### config.mk
export PLATFORM = ihp-sg13g2
export DESIGN_NAME = pc_ctrl_unit
export DESIGN_NICKNAME = d
export VERILOG_FILES = /design/src/rtl/pc_ctrl_unit.sv
export SDC_FILE = /design/constraint.sdc
export NUM_CORES = 1
export LEC_CHECK = 0
export BUFFER_PORTS_ARGS = -buffer_cell sg13g2_buf_4
export CAP_MARGIN = 20
export CORE_MARGIN = 20
export CORE_UTILIZATION = 54
export DETAILED_ROUTE_END_ITERATION = 10
export MAX_ROUTING_LAYER = Metal4
export PLACE_DENSITY = 0.79
export SLEW_MARGIN = 40
export SYNTH_ARGS = -nofsm -noshare
export SYNTH_HDL_FRONTEND = slang
export SYNTH_SLANG_ARGS = --single-unit
### constraint.sdc
create_clock -name clk -period 2.6 [get_ports clk]
set_input_delay 0.52 -clock clk [delete_from_list [all_inputs] [get_ports clk]]
set_output_delay 0.52 -clock clk [all_outputs]
set_load 0.05 [all_outputs]
### src/rtl/pc_ctrl_unit.sv
// Fetch-stage PC register with next-PC selection, condition evaluation against
// N/V/Z flags, stall/halt handling and a circular return-address stack.
module pc_ctrl_unit #(
  parameter int unsigned PC_W      = 16,
  parameter int unsigned OFF_W     = 9,
  parameter int unsigned RAS_DEPTH = 4,
  parameter logic [PC_W-1:0] RESET_PC = '0,
  parameter int unsigned INC       = 2
) (
  input  logic              clk,
  input  logic              rst_n,
  input  logic              stall,
  input  logic              br_valid,
  input  logic              br_reg,
  input  logic [2:0]        br_cond,
  input  logic [OFF_W-1:0]  br_off,
  input  logic [PC_W-1:0]   reg_target,
  input  logic [2:0]        flags,
  input  logic              call,
  input  logic              ret,
  input  logic              hlt,
  output logic [PC_W-1:0]   pc_out,
  output logic [PC_W-1:0]   pc_next,
  output logic              taken,
  output logic              halted,
  output logic              ras_empty,
  output logic              ras_full,
  output logic              ras_ovf,
  output logic              ras_unf
);

  localparam int unsigned PTR_W = (RAS_DEPTH > 1) ? $clog2(RAS_DEPTH) : 1;
  localparam int unsigned CNT_W = $clog2(RAS_DEPTH + 1);
  localparam logic [PTR_W-1:0] LAST_PTR = PTR_W'(RAS_DEPTH - 1);
  localparam logic [CNT_W-1:0] DEPTH_C  = CNT_W'(RAS_DEPTH);

  logic [PC_W-1:0]  ras_mem [RAS_DEPTH];
  logic [PTR_W-1:0] sp;
  logic [CNT_W-1:0] count;

  logic                    cond_true;
  logic                    halt_any;
  logic                    do_push;
  logic                    do_pop;
  logic [PTR_W-1:0]        top_ptr;
  logic [PC_W-1:0]         seq_pc;
  logic [PC_W-1:0]         off_ext;
  logic signed [OFF_W-1:0] off_s;

  assign ras_empty = (count == '0);
  assign ras_full  = (count == DEPTH_C);
  assign off_s     = br_off;

  // Condition decode, next-PC priority and stack control
  always_comb begin
    cond_true = 1'b0;
    case (br_cond)
      3'b000:  cond_true = !flags[0];
      3'b001:  cond_true = flags[0];
      3'b010:  cond_true = !flags[0] && !flags[2];
      3'b011:  cond_true = flags[2];
      3'b100:  cond_true = flags[0] || (!flags[0] && !flags[2]);
      3'b101:  cond_true = flags[2] || flags[0];
      3'b110:  cond_true = flags[1];
      default: cond_true = 1'b1;
    endcase

    taken    = (br_valid || br_reg) && cond_true;
    halt_any = halted || hlt;
    seq_pc   = pc_out + PC_W'(INC);
    off_ext  = PC_W'(off_s);
    top_ptr  = (sp == '0) ? LAST_PTR : sp - PTR_W'(1);

    pc_next = seq_pc;
    if (halt_any)                   pc_next = pc_out;
    else if (ret && !ras_empty)     pc_next = ras_mem[top_ptr];
    else if (br_reg && cond_true)   pc_next = reg_target;
    else if (br_valid && cond_true) pc_next = seq_pc + (off_ext << 1);

    // A halt request in the same cycle also suppresses stack traffic
    do_pop  = ret && !halt_any && !stall;
    do_push = call && taken && !ret && !halt_any && !stall;
  end

  always_ff @(posedge clk or negedge rst_n) begin
    if (!rst_n) begin
      pc_out  <= RESET_PC;
      halted  <= 1'b0;
      ras_ovf <= 1'b0;
      ras_unf <= 1'b0;
      sp      <= '0;
      count   <= '0;
      for (int i = 0; i < RAS_DEPTH; i++) ras_mem[i] <= '0;
    end else begin
      if (hlt) halted <= 1'b1;
      if (!stall) pc_out <= pc_next;
      if (do_pop) begin
        if (ras_empty) begin
          ras_unf <= 1'b1;
        end else begin
          sp    <= top_ptr;
          count <= count - CNT_W'(1);
        end
      end else if (do_push) begin
        // Full stack wraps: oldest entry is overwritten in place
        ras_mem[sp] <= seq_pc;
        sp          <= (sp == LAST_PTR) ? '0 : sp + PTR_W'(1);
        if (ras_full) ras_ovf <= 1'b1;
        else          count   <= count + CNT_W'(1);
      end
    end
  end

endmodule

### Word-level counts from Yosys, hierarchy flattened

Cells that the tools add are included.

* logic and storage cells: 83
* bits in registers: 88
* output and inout port bits: 38
* input bits: 39

* add/subtract/negate cells: 6
* reduce and logical (&&, ||, !) cells: 31
* bitwise operators: 3
* mux-type cells: 20
* order comparisons: 3
* eq/ne operators: 10

Operators with widths (number)
* 16-bit two-way mux: 7
* 64-bit bitwise mux: 1
* 16-bit binary-select mux with 2-bit select: 1
* 16-bit demux with 2-bit select: 1
* 16-bit adder: 1
* 16-bit by 2-bit adder with 16-bit output, second input constant: 1
* 3-bit == test, second input constant: 4
* 1-bit logical AND: 12
* 3-bit two-way mux: 4
* 2-bit two-way mux: 5
* 1-bit case mux with 7 select lines: 1
* 3-bit by 2-bit == test with 1-bit output, second input constant: 2
* 3-bit greater-or-equal comparator, second input constant: 2
* 1-bit zero test: 6
* 3-bit zero test: 2
* 2-bit NOT with 3-bit output: 2
* 2-bit AND reduction: 3
* 3-bit AND reduction: 2
* 1-bit logical OR: 4
* 3-bit by 1-bit adder with 3-bit output, second input constant: 1
* 3-bit by 1-bit == test with 1-bit output, second input constant: 1
* 3-bit by 1-bit < comparator with 1-bit output, second input constant: 1
* 3-bit by 1-bit subtractor with 3-bit output, second input constant: 1
* 2-bit by 1-bit adder with 2-bit output, second input constant: 1
* other kinds (7): 7

### Longest topological paths before layout

Gate-level depths: netlist of run 1.

* depth after elaboration: 11
* gate-level depth with buffers: 16
* gate-level depth less buffers: 10

### Worst setup path before layout of run 1

OpenSTA, ideal clock, no wires.

* path type: input to output
* start: in br_off[0]
* end: out pc_next[12]
* required time: 2.080 ns
* arrival: 2.484 ns
* buffers on the path: 4
* path slack: -0.404 ns
* cell stages on the path: 14
* cells stage by stage: buf_8 > o21ai_1 > a221oi_1 > a21o_2 > and4_1 > buf_8 > o21ai_1 > a221oi_1 > buf_4 > buf_16 > mux2_1 > a221oi_1 > a21oi_1 > o21ai_1

* longest elaborated chain between the ends: 5

RTL lines
* start: declaration: RTL line 16 `input logic [OFF_W-1:0] br_off,`
* 16-bit adder: RTL line 78 `else if (br_valid && cond_true) pc_next = seq_pc + (off_ext << 1);`
* 16-bit two-way mux: RTL line 78
* 16-bit two-way mux: RTL line 77 `else if (br_reg && cond_true) pc_next = reg_target;`
* 16-bit two-way mux: RTL line 76 `else if (ret && !ras_empty) pc_next = ras_mem[top_ptr];`
* 16-bit two-way mux: RTL line 75 `if (halt_any) pc_next = pc_out;`
* end: declaration: RTL line 23 `output logic [PC_W-1:0] pc_next,`

No other way between the ends.

### Worst setup path after layout of run 1

* start: in br_off[2]
* end: out pc_next[10]

The elaborated chain is that of the path after synthesis.

==> metrics, run 1 <==
Synth Register Bits=88; sequential power share=a little under half; initial core utilization=between 50% and 60%; Worst Setup Path Type=input port to primary output; worst flop-to-flop path startpoint=pc_out[1]; Post-Synthesis Cells=slightly below 700; gpl congestion=just under 0.6; distinct cell type count of the synthesized netlist=36; Worst Reg-to-Reg Cells=28; top post-synthesis cells by count=nand2_1 (103), o21ai_1 (98), dfrbpq_1 (88), buf_1 (41), a21oi_1 (40); Worst Path Max Fanout=4; # H-tree levels=4; TNS Setup=-4.16 ns; DRT antenna net count=0; net switching power=just over 0.001 W; n_taps=0; first-pass GRT wire length=approximately 39000 µm; outcome=finished with violations; Avg Inst Size Synth=roughly 16 µm²; Final WS setup=-0.498 ns; CTS sink count=roughly 90; drt wl/cell=28.2 µm; final max-slew violation count=0; port buffer count=76; CP most frequent cell=a221oi_1; CP max stage delay=between 0.2 and 0.3 ns; Place WS=-0.425 ns; max-fanout violation count=1; TritonCTS clock tree=done; Sw Ratio=23.6%; P_leak=around 460 nW; ys flop type=dfrbpq_1; critical path's top delay family=compound AO/OA/AOI/OAI gates; Post-Syn Area=~11000 µm²; r2r endpoint=pc_out[11]; maximum vdd drop=8.95 mV; Crit. Startpoint=br_off[2]; Arrival @ worst endpoint=2.58 ns; DR vias=between 6000 and 7000; GR Util All Layers=between 10 and 15%; slowest cell on the critical path=a221oi_1; Power Dens Cells=312 nW/µm²; DP HPWL=18600 µm; layout cell share with drive strength beyond 1=18.2%; Root Buffer=buf_8; grt ovf=0; area leader, netlist=dfrbpq_1; Stages on worst setup path=15; skew final=0.00476 ns; Simple-Gate Fraction of Synth Area=20.4%; reg2reg setup slack=-0.40 ns; routed wire length=around 25000 µm; part of the Yosys area used for sequential elements=about 41%; Register Area=~4300 µm²; failing checks=fanout limit, setup timing; CP cell instances=buf_16, a21oi_2, a221oi_1, buf_2, a21o_2, and4_1, a221oi_1, a221oi_1, buf_8, buf_1, mux2_1, a221oi_1, a21oi_2, o21ai_1, buf_4; Yosys top cell area share=approximately two fifths; final core utilization=a little under three quarters; n_diodes=0; Synth Warn #=1; CP Launch Type=input port; cell internal pwr=~0.0033 W; placed cells=~830; CP endpoint=pc_next[10]; filler instances=approximately 780; XOR/XNOR share of the synthesized area=around 4.7%; number of global-route vias before repair=around 5800; Top Ports=77; hold buffer count at CTS=0; main area contributors after synthesis=dfrbpq_1 (41%), o21ai_1 (8.4%), nand2_1 (7.1%); compound-gate portion of the synthesized area=between 10% and 20%; Final setup violation count=12; nature of the critical path endpoint=primary output; multiplexer area fraction after synthesis=9.02%; number of max-cap violations=0; syn_nets=between 700 and 800; CTS Buffer Depth=2; clock latency on the worst-skew pair=approximately 0.30 ns; Clk pin slew, worst setup/hold paths=0.03 ns; RSZ-0062 raised after global routing=yes; worst min-delay path class=flop to flop; Die Area=between 30000 and 40000 µm²; largest net degree at the start of global routing=17; Final min period=between 3 and 4 ns; total iterations of the first detailed-routing run=5; Max Fclk=approximately 320 MHz; drt drc=0; site row count=36; Relative slew margins=between 80% and 90%; area of the multi-input gates=approximately 5500 µm²; Chip Height=about 180 µm; largest family of logic cells by synthesized area=simple AND/OR/NAND/NOR gates; Clock Power Share=a little under a third; crit share post-route=119%; Area Growth Syn to Fin=29.0%; required time of the worst setup path=2.08 ns; WP buf/inv=5; core area=approximately 19000 µm²; DR iter-0 viols=about 500; vias per inst=6.76; antenna violations before repair=0; Post-layout nets=935; most frequent cell after synthesis=nand2_1; Final Hold Fails=0; combinational share of power=~23%; Post-Layout Cell Count=between 900 and 1000; Final Total Pwr=about 0.0043 W; Die X=between 150 and 200 µm; Worst-Margin Slew=roughly 0.36 ns; cts bufs inserted=17
## sequential cells by signal (all words and copies together), names as in the netlist
register and cells:
halted 1, ras_mem 64, sp 2, ras_ovf 1
pc_out 16, count 3, ras_unf 1
## worst register-to-register path: cells and delay by family (launching register included)
family | cells | stage delay [ns]
multiplexers | 1 | 0.13
flip-flops | 1 | 0.22
buffers and inverters | 18 | 1.32
AND/OR/NAND/NOR | 2 | 0.26
AO/OA/AOI/OAI | 7 | 0.90
## metal layers
layer | track usage, % | up-vias | routed length (µm)
Metal2 | 27.4 | 2824 | 13000
Metal5 | - | - | 0
Metal1 | - | 2906 | -
Metal3 | 15.0 | 364 | 10500
Metal4 | 0.706 | 0 | 1940
## placed cells by master, fill, tap and decap left out, types with 20 or more instances in the layout
cell type    n
buf_1      151
a21oi_1     34
nand3_1     20
xnor2_1     28
inv_1       29
buf_4       76
nor2_1      31
dfrbpq_1    86
buf_16      20
nand2_1    102
o21ai_1     98
## metrics by stage
stage	hold WS [ns]	cell area, µm²
2_1_floorplan	0.262	10600
3_3_place_gp	0.271	12200
3_5_place_dp	0.276	12200
4_1_cts	0.285	13400
5_1_grt	0.300	13700
6_report	0.283	13700
## worst min path at each step
stage / startpoint / to / cells past startpoint
6_report: ras_mem[61] / ras_mem[61] / 2
5_1_grt: ras_mem[36] / ras_mem[36] / 2
4_1_cts: ras_mem[61] / ras_mem[61] / 2
3_5_place_dp: ras_mem[61] / ras_mem[61] / 2
3_3_place_gp: ras_mem[63] / ras_mem[63] / 2
2_1_floorplan: ras_mem[36] / ras_mem[36] / 2
## layout make-up
cell class	instances	share of cell area [%]
multi-input combinational	500	40.2
sequential	88	31.6
timing repair buffer	266	21.5
clock buffer	17	5.49
inverter	23	0.944
clock inverter	8	0.319
## power by group through the flow
stage / Sequential, W / Combinational (W) / Clock (W)
finish: 0.00194 / 0.000966 / 0.00136
global route: 0.00195 / 0.00103 / 0.00141
CTS: 0.00194 / 0.000904 / 0.00137
detailed placement: 0.00195 / 0.000829 / 0
global placement: 0.00195 / 0.000812 / 0
floorplan: 0.00197 / 0.000551 / 0
## kinds of logic (layout without fill, tap and decap cells)
family | after synthesis | after routing
buffers and inverters | 92 | 314
and+or+nand+nor | 253 | 253
muxes | 35 | 35
DFF | 88 | 88
AOI/OAI and AO/OA | 178 | 178
xor gates and xnor gates | 34 | 34
## timing repair
action                                 CTS  global route
setup buffers                           38            22
setup endpoints to repair               15            18
endpoints found under the hold margin    0             0
resized for setup                       17            27
pin swaps                               25            33
Note: power is estimated with default switching activity, not from simulation.
==> run 2: changes to the inputs <==
Settings changed: CORE_UTILIZATION 54 to 30, PLACE_DENSITY 0.79 to default.
==> metrics, run 2 (synthesized netlist as in run 1, its figures left out) <==
outcome=finished with violations; failing checks=fanout limit, setup timing; Worst-Margin Slew=0.455 ns (+0.0941 ns); core area=34000 µm² (+79%); Final setup violation count=11 (-1); Final min period=3.01 ns (-0.0887 ns); Die X=228 µm (+27%); grt ovf=0 (unchanged); routed wire length=25100 µm (-1.2%); total iterations of the first detailed-routing run=4 (-1); layout cell share with drive strength beyond 1=19.3% (+1.1 points); max reg flops=64 (unchanged); DRT antenna net count=0 (unchanged); Top Ports=77 (unchanged); CP max stage delay=0.23 ns (-0.02 ns); Worst Setup Path Type=input port to primary output; CTS sink count=88 (unchanged); P_leak=1370 nW (+200%); Largest regs=ras_mem x64, pc_out x16, count x3; hold buffer count at CTS=0 (unchanged); Clk pin slew, worst setup/hold paths=0.03 ns (about the same); initial core utilization=31.2% (-25 points); antenna violations before repair=0 (unchanged); Chip Height=228 µm (+27%); CP cell instances=buf_16, o21ai_1, a221oi_1, buf_2, a21o_2, and4_1, a221oi_1, a221oi_1, buf_4, mux2_1, a221oi_1, a21oi_1, o21ai_1, buf_4; Metal3 wire len=11100 µm (+6.2%); required time of the worst setup path=2.08 ns (about the same); final max-slew violation count=0 (unchanged); # H-tree levels=4 (unchanged); max-fanout violation count=1 (unchanged); Worst Path Max Fanout=8 (+4); maximum vdd drop=6.89 mV (-23%); Metal2 Wirelength=13100 µm (+0.84%); crit share post-route=116% (-3.4 points); worst min-delay path class=flop to flop; largest net degree at the start of global routing=17 (unchanged); Arrival @ worst endpoint=2.49 ns (-0.09 ns); number of max-cap violations=0 (unchanged); Post-Layout Cell Count=886 (-1.8%); port buffer count=76 (unchanged); Area Growth Syn to Fin=27.3%; Die Area=51900 µm² (+60%); Relative slew margins=81.9% (-3.8 points); DR iter-0 viols=304 (-39%); most common cell after layout, fill and taps aside=buf_1; clock latency on the worst-skew pair=0.30 ns (about the same); slowest cell on the critical path=a221oi_1; drt wl/cell=28.4 µm (+0.58%); Root Buffer=buf_8; most frequent cells in the layout=buf_1 (131), nand2_1 (101), o21ai_1 (98), dfrbpq_1 (86), buf_4 (74); Metal4 Wirelength=879 µm (-55%); n_taps=0 (unchanged); WP buf/inv=4 (-1); CTS Buffer Depth=2 (unchanged); Final Total Pwr=0.00426 W (-0.18%); nature of the critical path endpoint=primary output; skew final=0.00529 ns (+0.000529 ns); gpl congestion=0.633 (+7.0%); n_diodes=0 (unchanged); CP most frequent cell=a221oi_1; DR vias=5678 (-6.8%); placed cells=832 (unchanged); final core utilization=39.7% (-32 points); drt drc=0 (unchanged); Final WS setup=-0.409 ns (+0.0887 ns); first-pass GRT wire length=37900 µm (-2.2%); Final Hold Fails=0 (unchanged); site row count=48 (+33%); CP Launch Type=input port; DP HPWL=19800 µm (+6.4%); RSZ-0062 raised after global routing=yes; cts bufs inserted=17 (unchanged); Reg with most FFs=ras_mem; Post-layout nets=919 (-1.7%); TritonCTS clock tree=done; Max Fclk=332 MHz (+2.9%); critical path's top delay family=compound AO/OA/AOI/OAI gates; vias per inst=6.41 (-5.1%); GR Util All Layers=8.71% (-5.7 points); Power Dens Cells=316 nW/µm² (+1.1%); number of global-route vias before repair=5628 (-3.1%)
==> run 2: changes by cell type in the layout (fill, tap and decap cells not counted), moves of 2 or more <==
cell | previous run | this run
a21oi_1 | 34 | 32
a21oi_2 | 11 | 13
buf_1 | 151 | 131
buf_16 | 20 | 18
buf_2 | 19 | 27
buf_4 | 76 | 74
nor3_1 | 14 | 12
nor3_2 | 2 | 4
==> run 2: metal layers <==
metal | share of wire [%] | track usage [%] | vias to the layer above
Metal4 | 3.5 | 0.153 | 0
Metal1 | - | - | 2862
Metal5 | 0 | - | -
Metal3 | 44 | 10.2 | 155
Metal2 | 52 | 15.4 | 2661
==> run 2: layout make-up <==
type	count	area [µm²]
fill	2106	20500
multi-input combinational	500	5500
sequential	88	4310
timing repair buffer	250	2740
clock buffer	17	749
inverter	23	129
clock inverter	8	43.5
==> run 2: repair_timing <==
action,4_1_cts,5_1_grt
pin swaps,13,44
setup endpoints to repair,12,16
gates resized for setup,13,39
cloned,0,0
setup buffers,17,13
==> run 2: worst paths after layout <==
kind	start	to	slack [ns]	cells past startpoint
max in group asynchronous	rst_n	pc_out[5]	1.47	4
min in group asynchronous	rst_n	ras_mem[30]	0.43	1
min reg2reg	ras_mem[62]	ras_mem[62]	0.28	2
max reg2reg	pc_out[3]	pc_out[7]	-0.22	28
min	ras_mem[62]	ras_mem[62]	0.28	2
max	br_off[0]	pc_next[10]	-0.41	14
==> run 2: stage by stage <==
stage / cell area, µm² / hold WS, ns / setup WS [ns] / setup TNS, ns
floorplan: 10600 / 0.262 / -0.399 / -2.29
global placement: 12100 / 0.271 / -0.423 / -2.94
detailed placement: 12100 / 0.276 / -0.454 / -3.12
CTS: 13100 / 0.284 / -0.453 / -2.79
global route: 13500 / 0.293 / -0.587 / -5.02
finish: 13500 / 0.282 / -0.409 / -3.13
==> run 2: power by group <==
| part | internal (W) | switching, W |
|---|---|---|
| combinational | 0.000432 | 0.000524 |
| clock | 0.000930 | 0.000433 |
| sequential | 0.00189 | 0.0000478 |
==> run 2: tightest hold or removal path, cell delays in order (launching register included) <==
cell and delay [ns]:
dfrbpq_1 0.18, nand2_1 0.04, o21ai_1 0.04
==> run 3: changes to the inputs <==
Settings changed: CORE_ASPECT_RATIO from default to 1.4, HOLD_SLACK_MARGIN from default to 0.03.
==> metrics, run 3 (synthesized netlist as in run 1, its figures left out) <==
final max-slew violation count=0 (unchanged); site row count=58 (+21%); P_leak=1420 nW (+3.7%); Final WS setup=-0.426 ns (-0.0171 ns); CP Launch Type=input port; Root Buffer=buf_8; Power Dens Cells=316 nW/µm² (-0.12%); clock latency on the worst-skew pair=0.30 ns (about the same); number of max-cap violations=0 (unchanged); r2r endpoint=pc_out[9]; Final setup violation count=10 (-1); Register Area=4310 µm² (unchanged); slowest cell on the critical path=a221oi_1; Reg with most FFs=ras_mem; core area=34700 µm² (+2.2%); Final min period=3.03 ns (+0.0171 ns); WP buf/inv=4 (unchanged); Place WS=-0.450 ns (+0.00323 ns); Arrival @ worst endpoint=2.51 ns (+0.02 ns); Clk pin slew, worst setup/hold paths=0.03 ns (about the same); cts bufs inserted=17 (unchanged); initial core utilization=30.5% (-0.68 points); antenna violations before repair=0 (unchanged); CTS Buffer Depth=2 (unchanged); CP max stage delay=0.27 ns (+0.04 ns); largest net degree at the start of global routing=17 (unchanged); Hold Crit Depth=2 (unchanged); Area Growth Syn to Fin=26.1%; DR iter-0 viols=424 (+39%); DRT antenna net count=0 (unchanged); crit share post-route=116% (+0.66 points); Crit. Startpoint=br_off[0]; final core utilization=38.4% (-1.2 points); nature of the critical path endpoint=primary output; drt drc=0 (unchanged); # H-tree levels=4 (unchanged); failing checks=fanout limit, setup timing; area of the multi-input gates=5450 µm² (-0.86%); TritonCTS clock tree=done; layout cell share with drive strength beyond 1=18.6% (-0.73 points); Die Area=52100 µm² (+0.41%); reg2reg setup slack=0.28 ns (+0.50 ns); CP most frequent cell=a221oi_1; Worst Path Max Fanout=7 (-1); most common cell after layout, fill and taps aside=buf_1; Relative slew margins=85.6% (+3.8 points); skew final=0.00522 ns (-0.0000715 ns); Worst Reg-to-Reg Cells=16 (-43%); Largest regs=ras_mem x64, pc_out x16, count x3; hold path endpoint=ras_mem[52]; hold buffer count at CTS=0 (unchanged); CTS sink count=88 (unchanged); CP cell instances=buf_8, o21ai_1, a221oi_1, buf_2, a21o_2, and4_1, a221oi_1, a221oi_1, buf_8, mux2_1, a221oi_1, a21oi_1, o21ai_1, buf_4; gpl congestion=0.648 (+2.5%); first-pass GRT wire length=38000 µm (+0.23%); n_taps=0 (unchanged); Die X=199 µm (-13%); routed wire length=24500 µm (-2.4%); n_diodes=0 (unchanged); outcome=finished with violations; total iterations of the first detailed-routing run=5 (+1); Chip Height=262 µm (+15%); hold path startpoint=ras_mem[52]; max-fanout violation count=1 (unchanged); filler instances=2184 (+3.7%); drt wl/cell=27.8 µm (-2.1%); max reg flops=64 (unchanged); most frequent cells in the layout=buf_1 (128), nand2_1 (102), o21ai_1 (98), dfrbpq_1 (86), buf_4 (79); vias per inst=6.44 (+0.48%); RSZ-0062 raised after global routing=yes; DR vias=5686 (+0.14%); maximum vdd drop=2.95 mV (-57%); required time of the worst setup path=2.08 ns (about the same); Top Ports=77 (unchanged); GR Util All Layers=8.77% (+0.059 points); Max Fclk=330 MHz (-0.56%); fin area=13300 µm² (-0.96%); worst flop-to-flop path startpoint=pc_out[3]; DP HPWL=19700 µm (-0.51%); Post-layout nets=916 (-0.33%); critical path's top delay family=compound AO/OA/AOI/OAI gates; placed inst area=12200 µm² (+0.60%); worst min-delay path class=flop to flop; Worst Setup Path Type=input port to primary output; number of global-route vias before repair=5512 (-2.1%); Worst-Margin Slew=0.360 ns (-0.0945 ns); port buffer count=76 (unchanged); grt ovf=0 (unchanged); Final Hold Fails=0 (unchanged)
[run 3: changes by cell type in the layout (fill, tap and decap cells not counted), moves of 3 or more]
cell,delta
a21oi_1,+4
buf_1,-3
buf_8,-6
buf_4,+5
a21oi_2,-4
[run 3: repair_timing]
action / CTS / global route
setup endpoints to repair: 10 / 15
setup buffers: 10 / 10
gates resized for setup: 20 / 15
endpoints found under the hold margin: 0 / 0
pin swaps: 24 / 19
[run 3: per-stage QoR]
stage | hold slack (ns) | instances | TNS [ns] | power, W
CTS | 0.285 | 874 | -2.92 | 0.00421
global route | 0.293 | 883 | -4.33 | 0.00435
finish | 0.280 | 883 | -2.72 | 0.00421
floorplan | 0.262 | 680 | -2.29 | 0.00252
global placement | 0.271 | 839 | -2.72 | 0.00279
detailed placement | 0.277 | 839 | -2.95 | 0.00280
[run 3: area by class of cell]
type,instances,share of cell area [%]
clock inverters,8,0.326
inverters,23,0.965
repair buffers,247,19.9
clock buffers,17,5.61
flip-flops and latches,88,32.3
multi-input cells,500,40.9
[run 3: worst max-delay path by stage]
stage	slack, ns	cells after the start	endpoint
5_1_grt	-0.59	13	pc_next[10]
3_5_place_dp	-0.45	15	pc_next[10]
6_report	-0.43	14	pc_next[10]
3_3_place_gp	-0.42	14	pc_next[10]
4_1_cts	-0.44	14	pc_next[10]
2_1_floorplan	-0.40	14	pc_next[12]
[run 3: per-layer routing]
layer | vias up | global-route usage, % | wire length, µm
Metal2 | 2599 | 17.7 | 13300
Metal4 | 0 | 0.314 | 1900
Metal5 | - | - | 0
Metal1 | 2857 | - | -
Metal3 | 230 | 8.39 | 9280
[run 3: worst min-delay path, stage by stage, from the launching register on]
cell and delay (ns):
dfrbpq_1 0.18, nand2_1 0.03, o21ai_1 0.04
[run 3: where the power goes]
part           internal, W  switching (W)
clock network     0.000929       0.000441
logic             0.000403       0.000497
registers          0.00189      0.0000503
total              0.00322       0.000989
